File: src/rtl/channel_arbiter.sv
// Round-robin arbiter: N requesters share one channel, with parity screening and a busy timeout.
// Latency: one edge from req to ack/ch_valid, and back-to-back grants on a completing edge.
// Backpressure: ch_busy holds the offered item stable; the item is dropped after TIMEOUT cycles.

`ifndef HDR_SZ
`define HDR_SZ 4
`endif
`ifndef PL_SZ
`define PL_SZ 8
`endif
`ifndef ADDR_SZ
`define ADDR_SZ 3
`endif

module channel_arbiter #(
  parameter int N       = 4,
  parameter int TIMEOUT = 16,
  localparam int W      = `HDR_SZ + `PL_SZ + `ADDR_SZ,
  localparam int IDW    = $clog2(N)
) (
  input  logic             clk,
  input  logic             reset,
  input  logic [N-1:0]     req,
  input  logic [N*W-1:0]   item_in,
  output logic [N-1:0]     ack,
  output logic             ch_valid,
  output logic [W-1:0]     ch_item,
  input  logic             ch_busy,
  output logic [IDW-1:0]   gnt_id,
  output logic             parity_err,
  output logic             timeout_err
);

  typedef enum logic {IDLE = 1'b0, XFER = 1'b1} state_t;

  localparam logic [7:0] TO_LAST = 8'(TIMEOUT - 1);

  state_t         state_q, state_d;
  logic [IDW-1:0] ptr_q, ptr_d;
  logic [7:0]     cnt_q, cnt_d;
  logic [N-1:0]   ack_q, ack_d;
  logic           vld_q, vld_d;
  logic [W-1:0]   item_q, item_d;
  logic [IDW-1:0] gnt_q, gnt_d;
  logic           perr_q, perr_d;
  logic           terr_q, terr_d;

  logic           win_found;
  logic [IDW-1:0] win_idx;
  logic [W-1:0]   win_item;
  logic           win_par_ok;
  logic           take;

  // Round-robin search upward from ptr+1; descending loop so the nearest requester wins.
  always_comb begin
    win_found = 1'b0;
    win_idx   = '0;
    for (int k = N; k >= 1; k--) begin
      if (req[(int'(ptr_q) + k) % N]) begin
        win_found = 1'b1;
        win_idx   = IDW'((int'(ptr_q) + k) % N);
      end
    end
  end

  // Winner's item and its even-parity check (XOR over all W bits must be zero).
  always_comb begin
    win_item   = item_in[int'(win_idx)*W +: W];
    win_par_ok = ~(^win_item);
  end

  // Next-state logic: completion, busy wait / timeout drop, and capture of a new winner.
  always_comb begin
    state_d = state_q;
    ptr_d   = ptr_q;
    cnt_d   = cnt_q;
    ack_d   = '0;
    vld_d   = vld_q;
    item_d  = item_q;
    gnt_d   = gnt_q;
    perr_d  = perr_q;
    terr_d  = terr_q;
    take    = 1'b0;

    case (state_q)
      IDLE: begin
        take = win_found;
      end
      XFER: begin
        if (!ch_busy) begin
          // Transfer completes; a new winner may be captured on the same edge.
          vld_d   = 1'b0;
          cnt_d   = '0;
          state_d = IDLE;
          take    = win_found;
        end else if (cnt_q == TO_LAST) begin
          // Offered for TIMEOUT cycles without acceptance: drop it.
          vld_d   = 1'b0;
          cnt_d   = '0;
          terr_d  = 1'b1;
          state_d = IDLE;
        end else begin
          cnt_d = cnt_q + 8'd1;
        end
      end
      default: begin
        state_d = IDLE;
        vld_d   = 1'b0;
      end
    endcase

    if (take) begin
      ptr_d          = win_idx;
      ack_d[win_idx] = 1'b1;
      if (win_par_ok) begin
        item_d  = win_item;
        gnt_d   = win_idx;
        vld_d   = 1'b1;
        cnt_d   = '0;
        state_d = XFER;
      end else begin
        // Corrupted item is acknowledged but never forwarded.
        perr_d = 1'b1;
      end
    end
  end

  // State and output registers with synchronous reset; ptr starts at N-1 so requester 0 wins first.
  always_ff @(posedge clk) begin
    if (reset) begin
      state_q <= IDLE;
      ptr_q   <= IDW'(N - 1);
      cnt_q   <= '0;
      ack_q   <= '0;
      vld_q   <= 1'b0;
      item_q  <= '0;
      gnt_q   <= '0;
      perr_q  <= 1'b0;
      terr_q  <= 1'b0;
    end else begin
      state_q <= state_d;
      ptr_q   <= ptr_d;
      cnt_q   <= cnt_d;
      ack_q   <= ack_d;
      vld_q   <= vld_d;
      item_q  <= item_d;
      gnt_q   <= gnt_d;
      perr_q  <= perr_d;
      terr_q  <= terr_d;
    end
  end

  assign ack         = ack_q;
  assign ch_valid    = vld_q;
  assign ch_item     = item_q;
  assign gnt_id      = gnt_q;
  assign parity_err  = perr_q;
  assign timeout_err = terr_q;

endmodule

File: config.mk
export PLATFORM = ihp-sg13g2
export DESIGN_NAME = channel_arbiter
export DESIGN_NICKNAME = d
export VERILOG_FILES = /design/src/rtl/channel_arbiter.sv
export SDC_FILE = /design/constraint.sdc
export NUM_CORES = 1
export LEC_CHECK = 0
export BUFFER_PORTS_ARGS = -buffer_cell sg13g2_buf_4
export CORE_MARGIN = 22
export CORE_UTILIZATION = 32
export DETAILED_ROUTE_END_ITERATION = 6
export HOLD_SLACK_MARGIN = 0.02
export PLACE_DENSITY_LB_ADDON = 0.3
export SLEW_MARGIN = 20
export SYNTH_ARGS = -nofsm -noshare
export SYNTH_HDL_FRONTEND = slang
export SYNTH_SLANG_ARGS = --single-unit
File: constraint.sdc
create_clock -name clk -period 1.9 [get_ports clk]
set_input_delay 0.38 -clock clk [delete_from_list [all_inputs] [get_ports clk]]
set_output_delay 0.38 -clock clk [all_outputs]
set_load 0.1 [all_outputs]
# Yosys cells after proc, flatten, opt, wreduce, memory -nomap -nowiden
# Index checks and enable logic that the tools add are counted.
# classes
order_cmp,6
n_eq_ne,1
mul,1
n_div,0
mux,39
bitwise_logic,7
shifts,1
addsub,5
reduce_logical,10
# op_table
cell,count
variable part select 60 x 7 -> 15 bit,1
2-to-1 mux 8 bit,5
2-to-1 mux 1 bit,24
"less-than comparator 3 x 4 -> 1 bit, second input constant",4
XOR reduction 15 bit,1
OR reduction 2 bit,5
"adder 8 x 1 -> 8 bit, second input constant",1
binary-select mux 1 bit (select 2 bit),4
"== test 8 x 4 -> 1 bit, second input constant",1
2-to-1 mux 2 bit,4
"multiplier 2 x 4 -> 6 bit, second input constant",1
"adder 2 x 1 -> 2 bit, second input constant",2
"adder 2 bit, second input constant",2
"bitwise AND 1 bit, first input constant",4
AND reduction 2 bit,2
"less-than comparator 2 x 3 -> 1 bit, second input constant",1
inverter 1 bit,3
AND reduction 3 bit,1
demux 1 bit (select 2 bit),1
"greater-or-equal comparator 2 x 1 -> 1 bit, second input constant",1
case mux 1 bit (2 select lines),1
logical AND 1 bit,1
# totals
mem_count,0
reg_bits,35
out_inout_bits,24
mem_bits_ro,0
mem_bits_rw,0
latch_bits,0

# Depth between registers and ports, before layout
# Gate-level depths: netlist (run 1).
# logic_depth
depth_word,15
ltp_mapped,12
depth_no_buf,9

# Least setup slack after synthesis (run 1)
# OpenSTA, ideal clock, no wires.
# synth_timing
path_kind,input to register
from,input port req[0]
to,register item_q[10] (netlist: ch_item[10])
setup_slack_ns,-0.144
setup_ns,0.126
n_path_buf,2
path_stages,11
t_arrival_ns,1.918
cell_sequence,or2_1 nand3_1 nand3_1 buf_8 mux4_1 xor2_1 xnor2_1 xnor2_1 buf_2 o21ai_1 a21oi_1
# synth_via
elab_chain_len,12
word_cells_on_any_way,27
cone_classes,mul: 1; shift: 1; mux: 22; bitwise: 1; reduce/logical: 2
# synth_lines
element,line_no,text
from (decl),23,"input logic [N-1:0] req,"
binary-select mux 1 bit (select 2 bit),59,if (req[(int'(ptr_q) + k) % N]) begin
2-to-1 mux 1 bit (not written as such) (2 in series),59,
2-to-1 mux 2 bit (4 in series),59,
multiplier 2 x 4 -> 6 bit,68,win_item = item_in[int'(win_idx)*W +: W];
variable part select 60 x 7 -> 15 bit,68,
XOR reduction 15 bit,69,win_par_ok = ~(^win_item);
inverter 1 bit (no source line),--,
AND reduction 2 bit (no source line),--,
to (signal assigned),146,item_q <= item_d;
to (decl),43,"logic [W-1:0] item_q, item_d;"
# Parallel ways exist; a longest one is shown, timed or not. The select of a mux whose other input is x is not followed.
# A chain may end at the register's enable or synchronous reset.

# Worst setup path after layout (run 1)
# layout_timing
from,input port req[1]
to,register item_q[6] (netlist: ch_item[6])
# Same word-level chain as after synthesis.

==> metrics, run 1 <==
post-synth top area cell=dfrbpq_1; DRT Pass-1 Iters=4; tap cells=0; Metal4 wire length=12 um; GRT Residual Overflow=0; Main synth FF type=dfrbpq_1; core footprint=0.0133 mm^2; sequential share of the synthesized area=0.390; Nets=478; Inserted Clock Buffers=9; crit path kind=in -> reg; Metal2 Wirelength=5.38 mm; Area Overhead vs Synth=47.0%; initial antenna violation count=0; worst hold path startpoint=parity_err$_SDFFE_PP0P_; min Tclk post-route=1.84 ns; GRT Overall Usage=0.0581; CTS Sinks=35; CP max FO=8; Synth Warn #=1; ANT cells=0; Non-Filler Instances=414; drt wl/cell=26.5 um; FF-to-FF End=ch_item[6]$_SDFFE_PP0P_; Cells after Synth=243; vias=2256; skew final=0.00719 ns; outcome=completed; pre-CTS setup slack=-0.229 ns; Setup violations, final=0; Min Hold Slack=0.303 ns; CP cell instances=buf_4, nor2b_2, nor3_1, o21ai_1, buf_2, buf_8, mux4_1, xnor2_1, xnor2_1, xor2_1, buf_2, buf_8, nand3_1, a21oi_1; Critical Path Source=req[1]; Crit path depth=14; final wirelength=11.0 mm; slew margin rel.=0.842; fmax=543 MHz; FF-to-FF Start=ptr_q[0]$_SDFFE_PP1P_; Yosys reg bits=35; worst path bufs/invs=5; Critical Path Source Type=primary input; CTS tree=built; port buffer count=90; slowest stage delay, CP=0.15 ns; Clock transition at path regs=0.04 ns; Rows=30; dpl hpwl=9.43 mm; Placer Congestion=0.614; pin count of the biggest net entering global routing=9; Post-Place Cells=393; Initial Util=0.331; CP Capture Point=ch_item[6]$_SDFFE_PP0P_; VDD IR max=6.54 mV; number of global-route vias before repair=2464; MaxCap Viol Count=0; crit-path leading delay family=buffers and inverters; clk root buf=buf_4; Critical Path RT=1.99 ns; HP Class=reg -> reg; die height=161 um; Ports=91; Post-CTS Hold Fix Bufs=0; top cell type's share of synthesized area=0.390; Post-Syn Area per Cell=18.1 um^2; DR iter-0 viols=119; depth of the CTS H-tree=3; first-pass GRT wire length=16.6 mm; synth unique cells=27; setup_tns=0 ns; die footprint=0.0260 mm^2; Critical Path AT=1.94 ns; Routed Antenna Nets=0; deepest clock path buffer count=2; unrepaired setup endpoints after global routing=yes; P per Cell Area=660 mW/mm^2; worst-skew pair later-pin latency=0.22 ns; pins over their fanout limit=0; Critical Path End Type=register; count of pins over their slew limit=0; Chip Width=161 um; mapped cell area=0.00440 mm^2; main area contributors after synthesis=dfrbpq_1, mux4_1, xnor2_1; DRC Markers=0; vias per inst=5.45; worst reg2reg setup slack=0.07 ns; cells on worst reg2reg path=13; Metal3 routed WL=5.58 mm; Slowest cell on crit path=mux4_1; proportion of layout cells with a drive suffix above 1=0.300; slew of the pin with the lowest slew margin=0.397 ns; final worst path period share=0.969; setup slack after layout=0.0582 ns; final hold violations=0; Leak=467 nW
## cell usage in the layout, fill, tap and decap left out, types with 6 or more instances in the layout
cell and instances:
nand2b_1 8, nor3_1 8, nor2_1 6, inv_1 11, tiehi 35, a21oi_1 23
nand3_1 19, a22oi_1 6, xnor2_1 24, o21ai_1 23, dfrbpq_1 34, buf_2 6
or2_1 6, nor3_2 6, buf_4 103, xor2_1 16, buf_1 37, mux4_1 19
## kinds of logic (layout without fill, tap and decap cells)
| family | after synthesis | in the layout | share of synthesized area |
|---|---|---|---|
| buffers and inverters | 24 | 161 | 0.0508 |
| and+or+nand+nor | 72 | 72 | 0.151 |
| AOI/OAI and AO/OA | 52 | 52 | 0.110 |
| xor gates and xnor gates | 40 | 40 | 0.132 |
| muxes | 19 | 19 | 0.165 |
| DFF | 35 | 35 | 0.390 |
| other | 1 | 35 | 0.00165 |
## synthesized netlist by cell type (4+ instances only)
library cell / instances
a21oi_1: 23
a22oi_1: 6
buf_1: 12
dfrbpq_1: 35
inv_1: 6
mux4_1: 19
nand2_1: 4
nand2b_1: 8
nand3_1: 19
nor2_1: 6
nor3_1: 14
o21ai_1: 23
or2_1: 6
xnor2_1: 24
xor2_1: 16
## power breakdown
group | switching, W | total [W] | internal, W
Combinational | 0.00140 | 0.00261 | 0.00121
Clock | 0.000176 | 0.000357 | 0.000181
Sequential | 0.0000670 | 0.00130 | 0.00123
Total | 0.00164 | 0.00427 | 0.00262
## flip-flops by register name, indices dropped and copies added (netlist names)
signal       flops
gnt_id           2
ptr_q            2
state_q          1
ch_valid         1
parity_err       1
cnt_q            8
ch_item         15
timeout_err      1
ack              4
## through the flow
stage	util	total power, W	instance area, um^2
6_report	0.487	0.00427	6460
5_1_grt	0.487	0.00451	6460
4_1_cts	0.477	0.00417	6330
3_5_place_dp	0.465	0.00381	6180
3_3_place_gp	0.465	0.00377	6180
2_1_floorplan	-	0.00286	4640
## timing repair
item,in CTS,in global routing
endpoints found under the setup margin,1,27
pin swaps,1,7
resized for setup,0,12
endpoints found under the hold margin,0,0
setup buffers,0,7
## worst min-delay path by stage
| stage | end | depth (start not counted) |
|---|---|---|
| 6_report | parity_err$_SDFFE_PP0P_ | 2 |
| 5_1_grt | timeout_err$_SDFFE_PP0P_ | 2 |
| 4_1_cts | parity_err$_SDFFE_PP0P_ | 2 |
| 3_5_place_dp | parity_err$_SDFFE_PP0P_ | 2 |
| 3_3_place_gp | gnt_id[0]$_SDFFE_PP0P_ | 2 |
| 2_1_floorplan | cnt_q[3]$_SDFF_PP0_ | 2 |
## routing by layer
layer   GRT usage  part of all wire
Metal5          0                 0
Metal4          0            0.0011
Metal3      0.104              0.51
Metal2      0.131              0.49
## final cells by class
class	count	area (um^2)
timing repair buffer	141	1780
clock buffer	9	131
sequential	35	1720
fill	805	6820
multi-input combinational	183	2520
clock inverter	5	27.2
inverter	6	32.7
tie	35	254
## worst register-to-register path, stage delays in order (launching register included)
cell and delay, ns:
dfrbpq_2 0.20, nand2b_1 0.10, and3_1 0.09, o21ai_1 0.13
buf_2 0.13, buf_8 0.09, mux4_1 0.15, xnor2_1 0.11
xnor2_1 0.15, xor2_1 0.15, buf_2 0.12, buf_8 0.09
nand3_1 0.09, a21oi_1 0.10
Power figures use the tool's default switching activity.
==> run 2: changes to the inputs <==
Settings changed: BUFFER_PORTS_ARGS -buffer_cell sg13g2_buf_4 to not set, DONT_BUFFER_PORTS set to 1.
==> metrics, run 2 (synthesis results as in run 1) <==
commonest non-fill, non-tap cell in the layout=tiehi; final hold violations=0 (unchanged); pins over their fanout limit=0 (unchanged); core footprint=0.0133 mm^2 (unchanged); count of pins over their slew limit=0 (unchanged); Area Overhead vs Synth=15.5%; DRT Pass-1 Iters=4 (unchanged); skew final=0.00475 ns (-0.00244 ns); dpl hpwl=8.32 mm (-12%); slew of the pin with the lowest slew margin=0.467 ns (+0.0692 ns); max reg flops=15 (unchanged); Design Power=0.00406 W (-4.8%); Ports=91 (unchanged); # fillers=872 (+8.3%); outcome=completed; Leak=529 nW (+13%); Nets=374 (-22%); GRT Residual Overflow=0 (unchanged); tap cells=0 (unchanged); DR iter-0 viols=61 (-49%); CTS tree=built; first-pass GRT wire length=14.5 mm (-13%); Setup violations, final=0 (unchanged); Critical Path End Type=register; flip-flop and latch area=0.00172 mm^2 (unchanged); setup_tns=0 ns (unchanged); deepest clock path buffer count=2 (unchanged); fmax=552 MHz (+1.7%); Rows=30 (unchanged); Post-CTS Hold Fix Bufs=0 (unchanged); Clock transition at path regs=0.04 ns (about the same); worst-skew pair later-pin latency=0.22 ns (about the same); ANT cells=0 (unchanged); initial antenna violation count=0 (unchanged); DRC Markers=0 (unchanged); crit path kind=reg -> reg; Inserted Clock Buffers=9 (unchanged); CTS Sinks=35 (unchanged); Critical Path RT=2.00 ns (about the same); min Tclk post-route=1.81 ns (-0.0309 ns); port buffer count=0 (-100%); Placer Congestion=0.610 (-0.62%); Critical Path Source Type=register; die height=161 um (unchanged); Initial Util=0.331 (unchanged); Chip Width=161 um (unchanged); design area=0.00508 mm^2 (-21%); slew margin rel.=0.814 (-0.0276); CP max FO=8 (unchanged); Critical Path AT=1.91 ns (-0.03 ns); GRT Overall Usage=0.0520 (-0.00612); Routed Antenna Nets=0 (unchanged); number of global-route vias before repair=2014 (-18%); VDD IR max=17.4 mV (+170%); drt wl/cell=32.2 um (+21%); multi-input logic area=0.00251 mm^2 (-0.58%); most frequent cells in the layout=tiehi, dfrbpq_1, buf_1; unrepaired setup endpoints after global routing=yes; final worst path period share=0.953 (-0.0163); clk root buf=buf_4; dpl cell area=0.00482 mm^2 (-22%); final wirelength=9.97 mm (-9.1%); MaxCap Viol Count=0 (unchanged); vias=1864 (-17%); pin count of the biggest net entering global routing=33 (+24); vias per inst=6.01 (+10%); proportion of layout cells with a drive suffix above 1=0.0935 (-0.206); die footprint=0.0260 mm^2 (unchanged); depth of the CTS H-tree=3 (unchanged); HP Class=in -> reg; P per Cell Area=800 mW/mm^2 (+21%)
run 2: layout make-up:
type	count	area share
Sequential cell	35	0.338
Multi-Input combinational cell	183	0.493
Clock inverter	5	0.00536
Tie cell	35	0.0500
Clock buffer	9	0.0257
Timing Repair Buffer	37	0.0811
Inverter	6	0.00643
run 2: final timing paths:
check	from	endpoint	slack, ns	cells past startpoint
hold reg to reg	cnt_q[3]$_SDFF_PP0_	cnt_q[3]$_SDFF_PP0_	0.36	2
setup / recovery	ptr_q[0]$_SDFFE_PP1P_	ch_item[12]$_SDFFE_PP0P_	0.09	11
setup reg to reg	ptr_q[0]$_SDFFE_PP1P_	ch_item[12]$_SDFFE_PP0P_	0.09	11
hold / removal	reset	ch_valid$_SDFF_PP0_	0.21	1
run 2: power by group:
part / internal [W] / switching, W
Combinational: 0.00104 / 0.000958
Sequential: 0.00123 / 0.000468
Clock: 0.000181 / 0.000177
run 2: timing repair:
| item | in CTS | in global routing |
|---|---|---|
| setup endpoints to repair | 0 | 26 |
| gates resized for setup | 0 | 12 |
| setup buffers | 0 | 4 |
run 2: layer usage:
metal   up-vias  global-route usage  routed length (um)
Metal5        -                   0                   0
Metal4        0                   0                  34
Metal3        9              0.0934                5140
Metal2      829               0.117                4800
Metal1     1026                   -                   -
run 2: stage by stage:
step           setup slack (ns)  std cells  hold slack (ns)   util
2_1_floorplan            -0.127        277            0.323      -
3_3_place_gp             -0.103        293            0.338  0.363
3_5_place_dp             -0.137        293            0.348  0.363
4_1_cts                  0.0519        307            0.206  0.374
5_1_grt                 -0.0856        310            0.189  0.382
6_report                 0.0890        310            0.209  0.382
run 2: worst max-delay path: stages, from the launching register on:
cell and delay [ns]:
dfrbpq_2 0.19, nand2b_1 0.10, nand3_1 0.06, nand3_1 0.13, buf_8 0.13, mux4_1 0.23, xor2_1 0.13, xnor2_1 0.15
xor2_1 0.20, buf_2 0.16, nand3_1 0.11, a21oi_1 0.09
==> run 3: changes to the inputs <==
--- a/config.mk
+++ b/config.mk
@@ -6,4 +6,5 @@
 export NUM_CORES = 1
 export LEC_CHECK = 0
+export CORE_ASPECT_RATIO = 1.1
 export CORE_MARGIN = 22
 export CORE_UTILIZATION = 32
==> constraint.sdc (replaced) <==
create_clock -name clk -period 1.9 [get_ports clk]
set_input_delay 0.095 -clock clk [delete_from_list [all_inputs] [get_ports clk]]
set_output_delay 0.095 -clock clk [all_outputs]
set_load 0.1 [all_outputs]
==> metrics, run 3 (synthesis results as in run 1) <==
MaxCap Viol Count=0 (unchanged); core footprint=0.0135 mm^2 (+1.4%); ANT cells=0 (unchanged); DRT Pass-1 Iters=4 (unchanged); vias=1906 (+2.3%); worst hold path startpoint=reset; most frequent cells in the layout=tiehi, dfrbpq_1, buf_1; Routed Antenna Nets=0 (unchanged); dpl hpwl=8.31 mm (-0.12%); worst reg2reg setup slack=0.12 ns (+0.03 ns); Inserted Clock Buffers=9 (unchanged); slew margin rel.=0.815 (about the same); Post-CTS Hold Fix Bufs=4 (+4); outcome=finished with violations; CP max FO=8 (unchanged); max reg flops=15 (unchanged); cells on worst reg2reg path=12 (+1); CTS tree=built; first-pass GRT wire length=14.8 mm (+2.1%); drt wl/cell=31.8 um (-1.2%); violated checks=hold timing; vias per inst=6.07 (+0.95%); count of pins over their slew limit=0 (unchanged); skew final=0.00731 ns (+0.00256 ns); GRT Overall Usage=0.0529 (+0.000872); Nets=378 (+1.1%); pre-CTS setup slack=0.0175 ns (+0.154 ns); Setup violations, final=0 (unchanged); CTS Sinks=35 (unchanged); Ports=91 (unchanged); setup slack after layout=0.124 ns (+0.0346 ns); VDD IR max=6.62 mV (-62%); fin util=0.380 (-0.00266); crit path kind=reg -> reg; depth of the CTS H-tree=3 (unchanged); Min Hold Slack=-0.0770 ns (-0.286 ns); deepest clock path buffer count=2 (unchanged); Critical Path End Type=register; min Tclk post-route=1.78 ns (-0.0346 ns); fmax=563 MHz (+2.0%); initial antenna violation count=0 (unchanged); die height=167 um (+3.5%); die footprint=0.0260 mm^2 (about the same); Rows=32 (+6.7%); tap cells=0 (unchanged); slew of the pin with the lowest slew margin=0.465 ns (-0.00172 ns); DR iter-0 viols=75 (+23%); final wirelength=9.98 mm (about the same); final worst path period share=0.935 (-0.0182); final hold violations=27 (+27); Placer Congestion=0.597 (-2.1%); FF-to-FF Start=ptr_q[0]$_SDFFE_PP1P_; number of global-route vias before repair=2043 (+1.4%); clk root buf=buf_4; Chip Width=156 um (-3.4%); Clock transition at path regs=0.05 ns (about the same); Critical Path Source Type=register; Leak=541 nW (+2.2%); Critical Path RT=2.00 ns (about the same); Area Overhead vs Synth=16.3%; Critical Path AT=1.88 ns (-0.03 ns); Initial Util=0.326 (-0.00464); pins over their fanout limit=0 (unchanged); worst-skew pair later-pin latency=0.23 ns (about the same); port buffer count=0 (unchanged); worst hold endpoint=cnt_q[4]$_SDFF_PP0_; proportion of layout cells with a drive suffix above 1=0.0892 (-0.00438); HP Class=in -> reg; Worst Hold Depth=1 (unchanged); FF-to-FF End=ch_item[0]$_SDFFE_PP0P_; P per Cell Area=757 mW/mm^2 (-5.4%); Design Power=0.00387 W (-4.7%); DRC Markers=0 (unchanged); GRT Residual Overflow=0 (unchanged); unrepaired setup endpoints after global routing=yes; pin count of the biggest net entering global routing=33 (unchanged); commonest non-fill, non-tap cell in the layout=tiehi
run 3: cell types whose count changed in the layout (fill, tap and decap cells not counted), moves of 2 or more:
cell,change
nor3_1,+5
nor3_2,-5
dlygate4sd3_1,+4
buf_4,+3
buf_8,-2
run 3: worst max path at each step:
stage / startpoint / endpoint / slack (ns) / depth (start not counted)
after detailed placement: ptr_q[0]$_SDFFE_PP1P_ / gnt_id[0]$_SDFFE_PP0P_ / 0.02 / 11
after global placement: ptr_q[0]$_SDFFE_PP1P_ / ch_item[3]$_SDFFE_PP0P_ / 0.08 / 12
final: ptr_q[0]$_SDFFE_PP1P_ / ch_item[0]$_SDFFE_PP0P_ / 0.12 / 12
after global routing: ptr_q[0]$_SDFFE_PP1P_ / ch_item[0]$_SDFFE_PP0P_ / -0.05 / 12
after floorplan: ptr_q[0]$_SDFFE_PP1P_ / ch_item[10]$_SDFFE_PP0P_ / 0.08 / 11
after CTS: ptr_q[0]$_SDFFE_PP1P_ / ch_item[0]$_SDFFE_PP0P_ / 0.006 / 11
run 3: repair_timing:
action | CTS | global route
endpoints found under the hold margin | 31 | 27
resized for setup | 0 | 19
setup buffers | 0 | 12
setup endpoints to repair | 0 | 27
run 3: layer usage:
metal   wire [um]  vias to the layer above  track usage  part of all wire
Metal1          -                     1040            -                 -
Metal5          0                        -            0                 0
Metal4         12                        0            0            0.0012
Metal3       4510                        4       0.0846              0.45
Metal2       5460                      862        0.132              0.55
run 3: where the power goes:
group	internal [W]	switching (W)
Sequential	0.00123	0.000467
Combinational	0.000907	0.000905
Clock	0.000181	0.000178
Total	0.00232	0.00155
run 3: area by class of cell:
class | instances | area, um^2
inverters | 6 | 32.7
multi-input cells | 183 | 2490
clock inverters | 5 | 27.2
clock buffers | 9 | 131
repair buffers | 41 | 464
flip-flops and latches | 35 | 1720
fillers | 877 | 8360
tie cells | 35 | 254
run 3: stage by stage:
| step | setup TNS [ns] | area (um^2) | instances | hold WS [ns] |
|---|---|---|---|---|
| after global routing | -0.251 | 5110 | 314 | -0.0901 |
| after CTS | 0 | 4900 | 302 | -0.0768 |
| after floorplan | 0 | 4640 | 277 | 0.313 |
| after detailed placement | 0 | 4680 | 284 | 0.164 |
| final | 0 | 5110 | 314 | -0.0770 |
| after global placement | 0 | 4680 | 284 | 0.161 |
run 3: critical path, stage by stage, from the launching register on:
cell and delay, ns:
dfrbpq_2 0.19, nand2b_1 0.09, and3_1 0.09, o21ai_1 0.12, buf_8 0.12, buf_4 0.11
mux4_1 0.15, xnor2_1 0.11, xnor2_1 0.13, xor2_1 0.19, buf_4 0.16, nand3_1 0.11
a21oi_1 0.09
